--- config.mk ---
export PLATFORM = asap7
export DESIGN_NAME = lattice_scan_counter
export DESIGN_NICKNAME = d
export VERILOG_FILES = /design/src/rtl/lattice_scan_counter.sv
export SDC_FILE = /design/constraint.sdc
export NUM_CORES = 1
export LEC_CHECK = 0
export BUFFER_PORTS_ARGS = -buffer_cell BUFx2_ASAP7_75t_R
export CORE_UTILIZATION = 40
export CORNER = BC
export CTS_CLUSTER_DIAMETER = 50
export CTS_CLUSTER_SIZE = 16
export DETAILED_ROUTE_END_ITERATION = 6
export PLACE_DENSITY = 0.64
export SLEW_MARGIN = 0
export SYNTH_ARGS = -nofsm -noshare
export SYNTH_HDL_FRONTEND = slang
export SYNTH_SLANG_ARGS = --single-unit
--- constraint.sdc ---
# times in ps, capacitances in fF
create_clock -name Clk -period 220 [get_ports Clk]
set_input_delay 11 -clock Clk [delete_from_list [all_inputs] [get_ports Clk]]
set_output_delay 11 -clock Clk [all_outputs]
set_load 3 [all_outputs]
--- src/rtl/lattice_scan_counter.sv ---
// Two-dimensional lattice sweep generator: walks every node of a GRID_W x GRID_H
// lattice in forward or reverse raster order behind a valid/ready handshake.
module lattice_scan_counter #(
  parameter int GRID_W = 16,
  parameter int GRID_H = 16,
  parameter int COL_W  = $clog2(GRID_W),
  parameter int ROW_W  = $clog2(GRID_H),
  parameter int IDX_W  = $clog2(GRID_W * GRID_H)
) (
  input  logic             Clk,
  input  logic             Reset,
  input  logic             Start,
  input  logic             Reverse,
  input  logic             Abort,
  input  logic             out_ready,
  output logic             out_valid,
  output logic [COL_W-1:0] col,
  output logic [ROW_W-1:0] row,
  output logic [IDX_W-1:0] idx,
  output logic             edge_l,
  output logic             edge_r,
  output logic             edge_t,
  output logic             edge_b,
  output logic             busy,
  output logic             done
);

  localparam logic [COL_W-1:0] COL_MAX = COL_W'(GRID_W - 1);
  localparam logic [ROW_W-1:0] ROW_MAX = ROW_W'(GRID_H - 1);
  localparam logic [IDX_W-1:0] IDX_MAX = IDX_W'(GRID_W * GRID_H - 1);

  typedef enum logic [1:0] {
    IDLE = 2'd0,
    SCAN = 2'd1,
    DONE = 2'd2
  } state_t;

  state_t           r_state;
  logic             r_rev;
  logic             r_valid;
  logic             r_busy;
  logic             r_done;
  logic [COL_W-1:0] r_col;
  logic [ROW_W-1:0] r_row;
  logic [IDX_W-1:0] r_idx;
  logic             r_edge_l;
  logic             r_edge_r;
  logic             r_edge_t;
  logic             r_edge_b;

  logic             w_beat;
  logic             w_last;
  logic [COL_W-1:0] w_col_nxt;
  logic [ROW_W-1:0] w_row_nxt;
  logic [IDX_W-1:0] w_idx_nxt;

  // Next coordinate: idx runs as its own counter so it never needs a multiplier.
  always_comb begin
    w_beat    = (r_state == SCAN) && r_valid && out_ready;
    w_last    = r_rev ? ((r_col == '0) && (r_row == '0))
                      : ((r_col == COL_MAX) && (r_row == ROW_MAX));
    w_col_nxt = r_col;
    w_row_nxt = r_row;
    w_idx_nxt = r_idx;
    if (Abort) begin
      w_col_nxt = '0;
      w_row_nxt = '0;
      w_idx_nxt = '0;
    end else if ((r_state == IDLE) && Start) begin
      if (Reverse) begin
        w_col_nxt = COL_MAX;
        w_row_nxt = ROW_MAX;
        w_idx_nxt = IDX_MAX;
      end else begin
        w_col_nxt = '0;
        w_row_nxt = '0;
        w_idx_nxt = '0;
      end
    end else if (w_beat && !w_last) begin
      if (r_rev) begin
        w_idx_nxt = r_idx - IDX_W'(1);
        if (r_col == '0) begin
          w_col_nxt = COL_MAX;
          w_row_nxt = r_row - ROW_W'(1);
        end else begin
          w_col_nxt = r_col - COL_W'(1);
        end
      end else begin
        w_idx_nxt = r_idx + IDX_W'(1);
        if (r_col == COL_MAX) begin
          w_col_nxt = '0;
          w_row_nxt = r_row + ROW_W'(1);
        end else begin
          w_col_nxt = r_col + COL_W'(1);
        end
      end
    end
  end

  // Registered control FSM, coordinates and boundary flags.
  always_ff @(posedge Clk or negedge Reset) begin
    if (!Reset) begin
      r_state  <= IDLE;
      r_rev    <= 1'b0;
      r_valid  <= 1'b0;
      r_busy   <= 1'b0;
      r_done   <= 1'b0;
      r_col    <= '0;
      r_row    <= '0;
      r_idx    <= '0;
      r_edge_l <= 1'b1;
      r_edge_r <= 1'b0;
      r_edge_t <= 1'b1;
      r_edge_b <= 1'b0;
    end else begin
      r_col    <= w_col_nxt;
      r_row    <= w_row_nxt;
      r_idx    <= w_idx_nxt;
      r_edge_l <= (w_col_nxt == '0);
      r_edge_r <= (w_col_nxt == COL_MAX);
      r_edge_t <= (w_row_nxt == '0);
      r_edge_b <= (w_row_nxt == ROW_MAX);
      if (Abort) begin
        r_state <= IDLE;
        r_valid <= 1'b0;
        r_busy  <= 1'b0;
        r_done  <= 1'b0;
      end else begin
        case (r_state)
          IDLE: begin
            r_done <= 1'b0;
            if (Start) begin
              r_state <= SCAN;
              r_rev   <= Reverse;
              r_valid <= 1'b1;
              r_busy  <= 1'b1;
            end
          end
          SCAN: begin
            if (w_beat && w_last) begin
              r_state <= DONE;
              r_valid <= 1'b0;
              r_done  <= 1'b1;
            end
          end
          DONE: begin
            r_state <= IDLE;
            r_done  <= 1'b0;
            r_busy  <= 1'b0;
          end
          default: begin
            r_state <= IDLE;
            r_valid <= 1'b0;
            r_done  <= 1'b0;
            r_busy  <= 1'b0;
          end
        endcase
      end
    end
  end

  assign out_valid = r_valid;
  assign col       = r_col;
  assign row       = r_row;
  assign idx       = r_idx;
  assign edge_l    = r_edge_l;
  assign edge_r    = r_edge_r;
  assign edge_t    = r_edge_t;
  assign edge_b    = r_edge_b;
  assign busy      = r_busy;
  assign done      = r_done;

endmodule
--- asap7_excerpts/config.mk ---
# Some lines of asap7/config.mk
# A value set with ?= is a default, which the design's own settings replace.
export DONT_USE_CELLS          = *x1p*_ASAP7* *xp*_ASAP7*
export DONT_USE_CELLS          += SDF* ICG*
export IO_PLACER_H             ?= M4
export IO_PLACER_V             ?= M5
export MIN_ROUTING_LAYER       ?= M2
export MIN_CLK_ROUTING_LAYER   ?= M4
export MAX_ROUTING_LAYER       ?= M7
--- asap7_excerpts/tech.lef ---
# Some lines of asap7/lef/asap7_tech_1x_201209.lef
LAYER M2
  TYPE ROUTING ;
  DIRECTION HORIZONTAL ;
  WIDTH 0.018 ;
  PITCH 0.045 0.036 ;
END M2
LAYER M3
  TYPE ROUTING ;
  DIRECTION VERTICAL ;
  PITCH 0.036 ;
  WIDTH 0.018 ;
END M3
LAYER M4
  TYPE ROUTING ;
  DIRECTION HORIZONTAL ;
  PITCH 0.048 ;
  WIDTH 0.024 ;
END M4
LAYER M5
  TYPE ROUTING ;
  DIRECTION VERTICAL ;
  PITCH 0.048 ;
  WIDTH 0.024 ;
END M5
LAYER M6
  TYPE ROUTING ;
  DIRECTION HORIZONTAL ;
  PITCH 0.064 ;
  WIDTH 0.032 ;
END M6
LAYER M7
  TYPE ROUTING ;
  DIRECTION VERTICAL ;
  PITCH 0.064 ;
  WIDTH 0.032 ;
  TYPE ROUTING ;
  DIRECTION VERTICAL ;
END M7
# Some lines of asap7/lef/asap7sc7p5t_28_R_1x_220121a.lef
SITE asap7sc7p5t
  CLASS CORE ;
  SIZE 0.054 BY 0.270 ;
END asap7sc7p5t
--- asap7_excerpts/setRC.tcl ---
# Some lines of asap7/setRC.tcl
# kohm/um and fF/um, for estimates until the routed wires are extracted.
set_layer_rc -layer M2 -resistance 4.62311E-02 -capacitance 1.84542E-01
set_layer_rc -layer M3 -resistance 3.63251E-02 -capacitance 1.53955E-01
set_layer_rc -layer M4 -resistance 2.03083E-02 -capacitance 1.89434E-01
set_layer_rc -layer M5 -resistance 1.93005E-02 -capacitance 1.71593E-01
set_layer_rc -layer M6 -resistance 1.18619E-02 -capacitance 1.76146E-01
set_layer_rc -layer M7 -resistance 1.25311E-02 -capacitance 1.47030E-01
set_wire_rc -signal -resistance 3.23151E-02 -capacitance 1.73323E-01
set_wire_rc -clock -resistance 5.13971E-02 -capacitance 1.44549E-01
--- asap7_excerpts/cells.lib ---
/* Excerpt of the cell library that the flow read, with its values unchanged. It holds, for a
   selection of cell families, the type with the most total area after synthesis (run 1). It also
   covers part of the worst setup path after layout (run 1). Some of that path's arcs have their
   delay table, with only the index points near the path's slews and loads. Of an arc's conditions,
   only those that set its delay on the path are kept. Units and nominal conditions, the same in
   each file, are given once. Everything else is left out. */
/* asap7/lib/NLDM/asap7sc7p5t_AO_RVT_FF_nldm_211120.lib.gz */
library (asap7sc7p5t_AO_RVT_FF_nldm_211120) {
  delay_model : table_lookup;
  capacitive_load_unit (1,ff);
  leakage_power_unit : "1pW";
  time_unit : "1ps";
  voltage_unit : "1V";
  nom_temperature : 0;
  nom_voltage : 0.77;
  operating_conditions (PVT_0P77V_0C) {
    process : 1;
    temperature : 0;
    voltage : 0.77;
  }
  lu_table_template (delay_template_7x7_x1) {
    variable_1 : input_net_transition;
    variable_2 : total_output_net_capacitance;
  }
  cell (AO21x1_ASAP7_75t_R) {
    area : 0.08748;
    leakage_power () {
      value : 82.0151;
    }
    pin (Y) {
      direction : output;
      function : "(A1 * A2) + (B)";
    }
    pin (A1) {
      direction : input;
      capacitance : 0.620008;
      rise_capacitance : 0.620008;
      fall_capacitance : 0.611597;
    }
    pin (A2) {
      direction : input;
      capacitance : 0.634173;
      rise_capacitance : 0.634173;
      fall_capacitance : 0.634001;
    }
    pin (B) {
      direction : input;
      capacitance : 0.634463;
      rise_capacitance : 0.626818;
      fall_capacitance : 0.634463;
    }
  }
  cell (AOI211x1_ASAP7_75t_R) {
    area : 0.17496;
    pin (Y) {
      direction : output;
      function : "(!A1 * !B * !C) + (!A2 * !B * !C)";
      timing () {
        related_pin : "A2";
        timing_sense : negative_unate;
        timing_type : combinational;
        cell_rise (delay_template_7x7_x1) {
          index_1 ("5, 10, 20");
          index_2 ("1.44, 2.88");
          values ( \
            "12.2701, 17.7861", \
            "13.2441, 18.8018", \
            "14.8588, 20.5633" \
          );
        }
      }
    }
    pin (A1) {
      direction : input;
      capacitance : 0.91577;
      rise_capacitance : 0.9071;
      fall_capacitance : 0.91577;
    }
    pin (A2) {
      direction : input;
      capacitance : 0.997;
      rise_capacitance : 0.981187;
      fall_capacitance : 0.997;
    }
    pin (B) {
      direction : input;
      capacitance : 0.975073;
      rise_capacitance : 0.958762;
      fall_capacitance : 0.975073;
    }
    pin (C) {
      direction : input;
      capacitance : 1.05968;
      rise_capacitance : 1.05968;
      fall_capacitance : 1.05803;
    }
  }
}
/* asap7/lib/NLDM/asap7sc7p5t_INVBUF_RVT_FF_nldm_220122.lib.gz */
library (asap7sc7p5t_INVBUF_RVT_FF_nldm_211120) {
  lu_table_template (delay_template_7x7_x1) {
    variable_1 : input_net_transition;
    variable_2 : total_output_net_capacitance;
  }
  cell (BUFx6f_ASAP7_75t_R) {
    area : 0.1458;
    pin (Y) {
      direction : output;
      function : "A";
      timing () {
        related_pin : "A";
        timing_sense : positive_unate;
        timing_type : combinational;
        cell_fall (delay_template_7x7_x1) {
          index_1 ("20, 40");
          index_2 ("2.88, 5.76");
          values ( \
            "16.4406, 18.0847", \
            "20.8547, 22.59" \
          );
        }
      }
    }
    pin (A) {
      direction : input;
      capacitance : 1.33316;
      rise_capacitance : 1.33316;
      fall_capacitance : 1.32962;
    }
  }
}
/* asap7/lib/NLDM/asap7sc7p5t_OA_RVT_FF_nldm_211120.lib.gz */
library (asap7sc7p5t_OA_RVT_FF_nldm_211120) {
  lu_table_template (delay_template_7x7_x1) {
    variable_1 : input_net_transition;
    variable_2 : total_output_net_capacitance;
  }
  cell (OA211x2_ASAP7_75t_R) {
    area : 0.11664;
    pin (Y) {
      direction : output;
      function : "(A1 * B * C) + (A2 * B * C)";
      timing () {
        related_pin : "C";
        timing_sense : positive_unate;
        timing_type : combinational;
        when : "(A1 * A2 * B)";
        cell_fall (delay_template_7x7_x1) {
          index_1 ("5, 10, 20");
          index_2 ("2.88, 5.76, 11.52");
          values ( \
            "30.0481, 34.6625, 42.3958", \
            "31.5883, 36.2155, 43.9349", \
            "34.8739, 39.486, 47.2416" \
          );
        }
      }
    }
    pin (A1) {
      direction : input;
      capacitance : 0.541166;
      rise_capacitance : 0.536639;
      fall_capacitance : 0.541166;
    }
    pin (A2) {
      direction : input;
      capacitance : 0.570419;
      rise_capacitance : 0.570067;
      fall_capacitance : 0.570419;
    }
    pin (B) {
      direction : input;
      capacitance : 0.437017;
      rise_capacitance : 0.437017;
      fall_capacitance : 0.430291;
    }
    pin (C) {
      direction : input;
      capacitance : 0.447261;
      rise_capacitance : 0.447261;
      fall_capacitance : 0.439142;
    }
  }
}
/* asap7/lib/NLDM/asap7sc7p5t_SIMPLE_RVT_FF_nldm_211120.lib.gz */
library (asap7sc7p5t_SIMPLE_RVT_FF_nldm_250407) {
  lu_table_template (delay_template_7x7) {
    variable_1 : input_net_transition;
    variable_2 : total_output_net_capacitance;
  }
  cell (AND3x1_ASAP7_75t_R) {
    area : 0.08748;
    cell_leakage_power : 64.4823;
    leakage_power () {
      value : 64.4823;
    }
    pin (Y) {
      direction : output;
      function : "(A * B * C)";
      timing () {
        related_pin : "C";
        timing_sense : positive_unate;
        timing_type : combinational;
        cell_rise (delay_template_7x7) {
          index_1 ("10, 20, 40, 80");
          index_2 ("0.72, 1.44, 2.88");
          values ( \
            "17.804, 20.4043, 24.8589", \
            "19.0026, 21.6116, 26.0782", \
            "20.7297, 23.4116, 27.9541", \
            "23.4045, 26.1564, 30.7353" \
          );
        }
      }
    }
    pin (A) {
      direction : input;
      capacitance : 0.653322;
      rise_capacitance : 0.652422;
      fall_capacitance : 0.653322;
    }
    pin (B) {
      direction : input;
      capacitance : 0.612447;
      rise_capacitance : 0.612447;
      fall_capacitance : 0.601276;
    }
    pin (C) {
      direction : input;
      capacitance : 0.645417;
      rise_capacitance : 0.645417;
      fall_capacitance : 0.633478;
    }
  }
  cell (AND3x2_ASAP7_75t_R) {
    area : 0.10206;
    pin (Y) {
      direction : output;
      function : "(A * B * C)";
      timing () {
        related_pin : "A";
        timing_sense : positive_unate;
        timing_type : combinational;
        cell_rise (delay_template_7x7) {
          index_1 ("5, 10, 20");
          index_2 ("1.44, 2.88, 5.76");
          values ( \
            "19.7908, 22.7188, 27.5813", \
            "21.0839, 24.0122, 28.8687", \
            "23.8646, 26.776, 31.6239" \
          );
        }
      }
    }
    pin (A) {
      direction : input;
      capacitance : 0.654126;
      rise_capacitance : 0.653265;
      fall_capacitance : 0.654126;
    }
    pin (B) {
      direction : input;
      capacitance : 0.612335;
      rise_capacitance : 0.612335;
      fall_capacitance : 0.60135;
    }
    pin (C) {
      direction : input;
      capacitance : 0.645518;
      rise_capacitance : 0.645518;
      fall_capacitance : 0.633676;
    }
  }
  cell (OR5x1_ASAP7_75t_R) {
    area : 0.11664;
    pin (Y) {
      direction : output;
      function : "(A) + (B) + (C) + (D) + (E)";
      timing () {
        related_pin : "A";
        timing_sense : positive_unate;
        timing_type : combinational;
        cell_fall (delay_template_7x7) {
          index_1 ("5, 10, 20");
          index_2 ("0.72, 1.44, 2.88");
          values ( \
            "24.8194, 27.9999, 33.1568", \
            "25.8202, 29.002, 34.1527", \
            "28.3299, 31.511, 36.6507" \
          );
        }
      }
    }
    pin (A) {
      direction : input;
      capacitance : 0.56734;
      rise_capacitance : 0.56734;
      fall_capacitance : 0.565436;
    }
    pin (B) {
      direction : input;
      capacitance : 0.522478;
      rise_capacitance : 0.511084;
      fall_capacitance : 0.522478;
    }
    pin (C) {
      direction : input;
      capacitance : 0.520474;
      rise_capacitance : 0.508527;
      fall_capacitance : 0.520474;
    }
    pin (D) {
      direction : input;
      capacitance : 0.52088;
      rise_capacitance : 0.508005;
      fall_capacitance : 0.52088;
    }
    pin (E) {
      direction : input;
      capacitance : 0.561649;
      rise_capacitance : 0.547954;
      fall_capacitance : 0.561649;
    }
  }
}
/* asap7/lib/NLDM/asap7sc7p5t_SEQ_RVT_FF_nldm_220123.lib */
library (asap7sc7p5t_SEQ_RVT_FF_nldm_220123) {
  lu_table_template (delay_template_7x7) {
    variable_1 : input_net_transition;
    variable_2 : total_output_net_capacitance;
  }
  cell (DFFASRHQNx1_ASAP7_75t_R) {
    area : 0.37908;
    leakage_power () {
      value : 190.671;
    }
    pin (QN) {
      direction : output;
      function : "IQN";
      timing () {
        related_pin : "CLK";
        timing_sense : non_unate;
        timing_type : rising_edge;
        cell_fall (delay_template_7x7) {
          index_1 ("20, 40");
          index_2 ("0.72, 1.44, 2.88");
          values ( \
            "40.8568, 44.7739, 51.0991", \
            "45.0069, 48.9207, 55.2367" \
          );
        }
      }
    }
    pin (CLK) {
      direction : input;
      capacitance : 0.503152;
      rise_capacitance : 0.503152;
      fall_capacitance : 0.502958;
    }
    pin (D) {
      direction : input;
      capacitance : 0.623429;
      rise_capacitance : 0.623429;
      fall_capacitance : 0.620511;
    }
    pin (RESETN) {
      direction : input;
      capacitance : 0.802909;
      rise_capacitance : 0.802909;
      fall_capacitance : 0.800303;
    }
    pin (SETN) {
      direction : input;
      capacitance : 1.16446;
      rise_capacitance : 1.16211;
      fall_capacitance : 1.16446;
    }
    ff (IQN,IQNN) {
      clear : "!SETN";
      clocked_on : "CLK";
      next_state : "!D";
      preset : "!RESETN";
    }
  }
}
# Use of the excerpt's cells after synthesis (run 1)
# lib_cell count total_area_um2
set synth_cells_by_type {}
lappend synth_cells_by_type {DFFASRHQNx1 26 9.856}
lappend synth_cells_by_type {AO21x1 21 1.837}
lappend synth_cells_by_type {AND3x1 16 1.400}
lappend synth_cells_by_type {OA211x2 7 0.816}
lappend synth_cells_by_type {BUFx6f 4 0.583}
lappend synth_cells_by_type {OR5x1 5 0.583}
lappend synth_cells_by_type {AOI211x1 2 0.350}
lappend synth_cells_by_type {AND3x2 1 0.102}
lappend synth_cells_by_type {{other types (28)} 136 13.020}
lappend synth_cells_by_type {{all cells} 218 28.548}

# Worst setup path after layout (run 1), arc by arc
# Loads are pin plus wire capacitance. Wire resistance can move a delay away from a plain table lookup.
dict set report layout_path_start {
  path_type {register -> register}
  launch_clock_arrival_ps 37.3
}
# lib_cell pins edges wire_delay_in_ps in_slew_ps fanout load_fF cell_delay_ps
set layout_path_arcs {}
lappend layout_path_arcs {DFFASRHQNx1 CLK->QN rise->fall 0.0 32.1 2 1.37 46.9}
lappend layout_path_arcs {OR5x1 D->Y fall->fall 0.1 18.6 2 2.12 38.8}
lappend layout_path_arcs {OR5x1 A->Y fall->fall 0.4 19.4 1 0.66 27.9}
lappend layout_path_arcs {OA211x2 C->Y fall->fall 0.1 11.0 5 6.04 36.6}
lappend layout_path_arcs {BUFx6f A->Y fall->fall 0.8 23.4 2 4.11 17.8}
lappend layout_path_arcs {AOI211x1 A2->Y fall->rise 0.1 7.5 3 2.32 16.1}
lappend layout_path_arcs {AND3x1 C->Y rise->rise 0.3 27.4 1 0.75 19.7}
lappend layout_path_arcs {AND3x2 A->Y rise->rise 0.1 9.4 1 0.78 19.6}
dict set report layout_path_end {
  arrival_ps 262.5
  t_required_ps 247.8
  slack_ps -14.6
}

==> results of run 1 <==
Yosys cell counts (2+ instances only):
cell type	instances
DFFASRHQNx1	26
AND4x1	4
OA21x2	7
AOI211x1	2
AND5x1	4
AND2x2	9
OR4x1	6
AOI21x1	5
AO32x1	3
NAND2x1	7
BUFx2	9
INVx1	32
NOR2x1	14
BUFx6f	4
AO21x1	21
OR5x1	5
XNOR2x2	4
AOI22x1	3
NOR3x1	2
OA211x2	7
AND3x1	16
NAND3x1	5
OR2x2	2
OR3x1	6
OAI21x1	4
cells by family (layout without fill, tap and decap cells):
kind of cell,after synthesis,count (layout)
AO/OA/AOI/OAI,52,52
flip-flops,26,26
XOR/XNOR,6,6
buffers and inverters,47,114
adder cells (fa/ha/maj),1,1
AND/OR/NAND/NOR,85,85
other,1,26
per-layer routing:
layer	wire (um)	vias to the layer above	global-route usage	share of wire
M4	66	17	0.0180	0.10
M3	302	145	0.139	0.48
M2	247	1312	0.173	0.39
M6	0	0	0	0
M7	0	-	0	0
M1	-	910	-	-
M5	16	0	0.0191	0.025
critical path, delay by kind of cell, from the launching register on:
family / cells / cell delay [ps]
buffers and inverters: 1 / 18
DFF: 1 / 47
AOI/OAI and AO/OA: 2 / 53
and+or+nand+nor: 4 / 106
power breakdown:
group | internal (mW) | switching (mW)
Combinational | 0.130 | 0.141
Clock | 0.0393 | 0.0562
Sequential | 0.145 | 0.0143
sequential cells by signal, indices dropped and copies added, names as in the netlist:
signal,flops
busy,1
edge_b,1
edge_r,1
r_state,2
col,4
r_rev,1
idx,8
out_valid,1
edge_l,1
edge_t,1
done,1
row,4
cells in the final DEF, fill, tap and decap left out, types with 2 or more instances in the layout:
cell type	n
AND2x2	9
AND3x1	16
AND4x1	4
AND5x1	4
AO21x1	21
AO32x1	3
AOI211x1	2
AOI21x1	5
AOI22x1	3
BUFx2	39
BUFx3	38
BUFx6f	4
DFFASRHQNx1	26
INVx1	32
NAND2x1	7
NAND3x1	4
NAND3x2	2
NOR2x1	14
NOR3x1	2
OA211x2	7
OA21x2	7
OAI21x1	4
OR2x2	2
OR3x1	6
OR4x1	6
OR5x1	5
TIEHIx1	26
XNOR2x2	4
stage by stage:
step           setup slack (ps)  hold slack, ps
2_1_floorplan             -28.2           -14.8
3_3_place_gp              -10.7            25.9
3_5_place_dp              -14.1            26.1
4_1_cts                   -12.0            2.43
5_1_grt                   -17.6            1.42
6_report                  -14.6            2.98
worst min path at each step:
| stage | startpoint | slack, ps | cells past startpoint | to |
|---|---|---|---|---|
| 6_report | Abort | 3 | 4 | out_valid |
| 5_1_grt | Abort | 1 | 4 | out_valid |
| 4_1_cts | Abort | 2 | 4 | out_valid |
| 3_5_place_dp | Reset | 26 | 1 | done |
| 3_3_place_gp | Reset | 26 | 1 | r_state[0] |
| 2_1_floorplan | Reset | -15 | 0 | edge_l |
repair_timing:
item,4_1_cts,5_1_grt
endpoints found under the setup margin,14,14
hold buffers,8,0
hold endpoints to repair,32,0
pin swaps,4,5
setup buffers,1,1
cell type report:
cell class | count | area, um^2
multi-input combinational | 144 | 15.8
fill | 390 | 30.9
timing repair buffer | 78 | 6.53
sequential | 26 | 9.86
tie | 26 | 1.14
clock buffer | 4 | 0.394
inverter | 32 | 1.40
tap | 60 | 1.75
==> flow_summary.yaml, run 1 <==
synthesis:
  yosys_warnings: 1
  synth_comb_area_leader: "simple AND/OR/NAND/NOR gates"
  syn_inst: 218
  synth-simple-area-share: 0.313
  synth-seq-cells: 26
  ys.flop_type: "DFFASRHQNx1"
  synth_top_area_frac: 0.345
  ys_seq_area_frac: 0.345
  synth_cell_types: 36
  yosys.area_share.adder: 0.00715
  synth_compound_area_frac: 0.195
  synth_area_um2: 28.5
  synth-xor-area-share: 0.0342
  synth.area.top_cells: "DFFASRHQNx1, AO21x1, AND3x1, INVx1, NOR2x1"
  yosysTopAreaCell: "DFFASRHQNx1"
  async_reset_ff_frac: 1.00
  syn_area_per_cell_um2: 0.131
grt:
  gr-total-overflow: 0
  grt_pass1_wl_um: 1010
  track_usage: 0.0715
  grt_pass1_vias: 2153
  grt_max_degree: 25
floorplan:
  coreArea_um2: 67.8
  io_pins: 29
  num_rows: 30
  die_w_um: 10.4
  die_y_um: 10.4
  die_area_um2: 109
  start_util: 0.421
final_layout:
  fin_nets: 318
  final_cells: 370
  utilization: 0.544
  postLayoutCellArea_um2: 36.9
  syn_to_final_growth_pct: 29.1
  drive_above_1_share: 0.381
  diodes: 0
outcome:
  violations: "setup timing"
  outcome: "finished with violations"
clock_network:
  clk_latency_ps: 39
  cts_root_buf: "BUFx2"
  htree_levels: 1
  cts_tree: "built"
  cts_sinks: 26
  cts_buffer_depth: 2
  clk_pin_slew_worst_paths_ps: 35
  cts_resized: 0
  cts-buffers-inserted: 3
setup_path:
  path_cells: "OR5x1 -> OR5x1 -> OA211x2 -> BUFx6f -> AOI211x1 -> AND3x1 -> AND3x2"
  criticalPathCategory: "reg -> reg"
  r2r-start: "col[3]"
  r2r_end: "edge_r"
  worst-endpoint-arrival_ps: 262
  crit_start: "col[3]"
  setup.worst_path.end: "edge_r"
  cp_max_fo: 5
  critPathRequiredTime_ps: 248
  critPathLaunchType: "register"
  r2r_slack_ps: -15
  cp_slowest_cell: "DFFASRHQNx1"
  cpPeakStageDelay_ps: 47
  r2r_cells: 7
  endpoint_kind: "register"
  cpMostUsedCell: "OR5x1"
power_and_ir_drop:
  power_density_nw_per_um2: 14300
  leakagePower_nw: 20.8
  vdd_drop_max_uv: 3240
  p_total_mw: 0.527
detailed_routing:
  num_vias: 2384
  vias_per_cell: 6.44
  drtPass1Iterations: 2
  wl_per_cell_um: 1.71
  ant_nets: 0
  drc_errors: 0
  finalWirelength_um: 632
  first_iter_violations: 32
sta:
  final.setup.tns_ps: -108
  slew_viol_final: 0
  hold_viol_final: 0
  finalSetupViolations: 12
  skew_ps: 4.43
  setup_slack_ps: -14.6
  final.min_clock_period_ps: 235
  fmax_ghz: 4.26
  timing.final.crit_share: 1.07
  worst-slew-pin-transition_ps: 78.5
  rsz0062_at_grt: "yes"
  slew_headroom: 0.755
place:
  post-dp-hpwl_um: 500
  place_area_um2: 35.7
  portBuffers: 28
  dp_cells: 356
  gp_congestion: 0.572
job:
  maxCapViolations: 0
hold_path:
  hp-class: "in -> reg"
No activity file was read; power rests on OpenSTA's default activity.
==> inputs of run 2 (changes only) <==
Settings changed: CELL_PAD_IN_SITES_DETAIL_PLACEMENT set to 1, CELL_PAD_IN_SITES_GLOBAL_PLACEMENT set to 2, CORE_UTILIZATION 40 to 34, PLACE_DENSITY 0.64 to 0.78.
==> flow_summary.yaml, run 2 (same netlist as run 1, synthesis figures left out) <==
power_and_ir_drop:
  leakagePower_nw: 22.4
  power_density_nw_per_um2: 14100
  p_total_mw: 0.540
  vdd_drop_max_uv: 3150
hold_path:
  hp-class: "in -> reg"
  whs_endpoint: "out_valid"
  whs_path_depth: 4
  hp-start: "Abort"
floorplan:
  die_y_um: 11.2
  io_pins: 29
  coreArea_um2: 81.3
  die_w_um: 11.2
  num_rows: 33
  die_area_um2: 125
  start_util: 0.351
sta:
  fmax_ghz: 4.34
  rsz0062_at_grt: "yes"
  worst-slew-pin-transition_ps: 82.7
  hold_viol_final: 0
  timing.final.crit_share: 1.05
  finalSetupViolations: 9
  setup_slack_ps: -10.6
  slew_viol_final: 0
  slew_headroom: 0.741
  holdWs_ps: 1.42
  final.min_clock_period_ps: 231
  skew_ps: 4.48
clock_network:
  clk_latency_ps: 40
  clk_pin_slew_worst_paths_ps: 37
  htree_levels: 1
  cts_sinks: 26
  cts_root_buf: "BUFx2"
  cts_tree: "built"
  cts_buffer_depth: 2
  cts-buffers-inserted: 3
detailed_routing:
  wl_m2_um: 276
  num_vias: 2413
  drtPass1Iterations: 3
  wl_per_cell_um: 1.91
  wl_m3_um: 393
  finalWirelength_um: 731
  drc_errors: 0
  first_iter_violations: 87
  wl_m4_um: 39
  vias_per_cell: 6.30
  ant_nets: 0
place:
  pre_cts_ws_ps: -6.06
  post-dp-hpwl_um: 572
  gp_congestion: 0.562
  dp_cells: 364
  portBuffers: 28
setup_path:
  endpoint_kind: "register"
  critPathLaunchType: "register"
  r2r-start: "row[1]"
  cp_max_fo: 6
  worst-endpoint-arrival_ps: 257
  critPathRequiredTime_ps: 246
  criticalPathCategory: "reg -> reg"
  r2r_end: "edge_r"
  r2r_slack_ps: -11
  r2r_cells: 7
final_layout:
  syn_to_final_growth_pct: 34.3
  largest_reg_flops: 8
  final_common_cell: "BUFx3"
  fin_nets: 325
  regArea_um2: 9.86
  multiInputGateArea_um2: 16.2
  final_cells: 383
  diodes: 0
  final_cell_mix: "BUFx3, BUFx2, INVx1"
  drive_above_1_share: 0.404
  fillCellCount: 590
grt:
  track_usage: 0.0720
  gr-total-overflow: 0
  grt_max_degree: 25
  grt_pass1_vias: 2348
  grt_pass1_wl_um: 1140
outcome:
  violations: "setup timing"
  outcome: "finished with violations"
job:
  maxCapViolations: 0
## run 2: changes by cell type in the layout (fill, tap and decap cells not counted), sizes merged
cell / previous run / this run
BUF: 82 / 89
## run 2: worst max-delay path by stage
stage                 from      to  slack, ps
floorplan           col[0]  edge_b        -28
global placement    col[0]  edge_b         -4
detailed placement  col[0]  idx[2]         -6
CTS                 col[0]  idx[6]         -9
global route        col[1]  edge_r        -15
finish              row[1]  edge_r        -11
## run 2: per-stage QoR
stage / utilization / cell area [um^2] / setup TNS, ps
after detailed placement: 0.445 / 36.2 / -23.8
final: 0.471 / 38.3 / -57.3
after floorplan: - / 29.8 / -192
after global routing: 0.471 / 38.3 / -111
after global placement: 0.445 / 36.2 / -14.4
after CTS: 0.462 / 37.5 / -55.6
## run 2: layer usage
| metal | part of all wire | GRT usage | up-vias |
|---|---|---|---|
| M1 | - | - | 922 |
| M2 | 0.38 | 0.148 | 1382 |
| M3 | 0.54 | 0.164 | 89 |
| M4 | 0.053 | 0.0153 | 20 |
| M5 | 0.027 | 0.0169 | 0 |
| M6 | 0 | 0 | 0 |
| M7 | 0 | 0 | - |
## run 2: power breakdown
| group | switching, mW | leakage [nW] | total, mW | internal (mW) |
|---|---|---|---|---|
| Combinational | 0.146 | 19.3 | 0.284 | 0.138 |
| Clock | 0.0573 | 0.283 | 0.0967 | 0.0393 |
| Sequential | 0.0147 | 2.79 | 0.160 | 0.145 |
| Total | 0.218 | 22.4 | 0.540 | 0.322 |
## run 2: final cells by class
type | instances | area share
tie cells | 26 | 0.0297
flip-flops and latches | 26 | 0.257
clock buffers | 4 | 0.0103
multi-input cells | 144 | 0.424
inverters | 32 | 0.0365
repair buffers | 85 | 0.192
well taps | 66 | 0.0502
## run 2: worst max-delay path, stage by stage, from the launching register on
cell	delay (ps)
DFFASRHQNx1	62
INVx1	13
OR5x1	35
OA211x2	32
BUFx6f	18
AOI211x1	16
AND3x1	20
AND3x2	19
## run 2: repair_timing
item	in CTS	in global routing
hold endpoints to repair	32	0
gates resized for setup	1	4
setup endpoints to repair	10	14
hold buffers	8	0
setup buffers	3	4
pin swaps	1	6
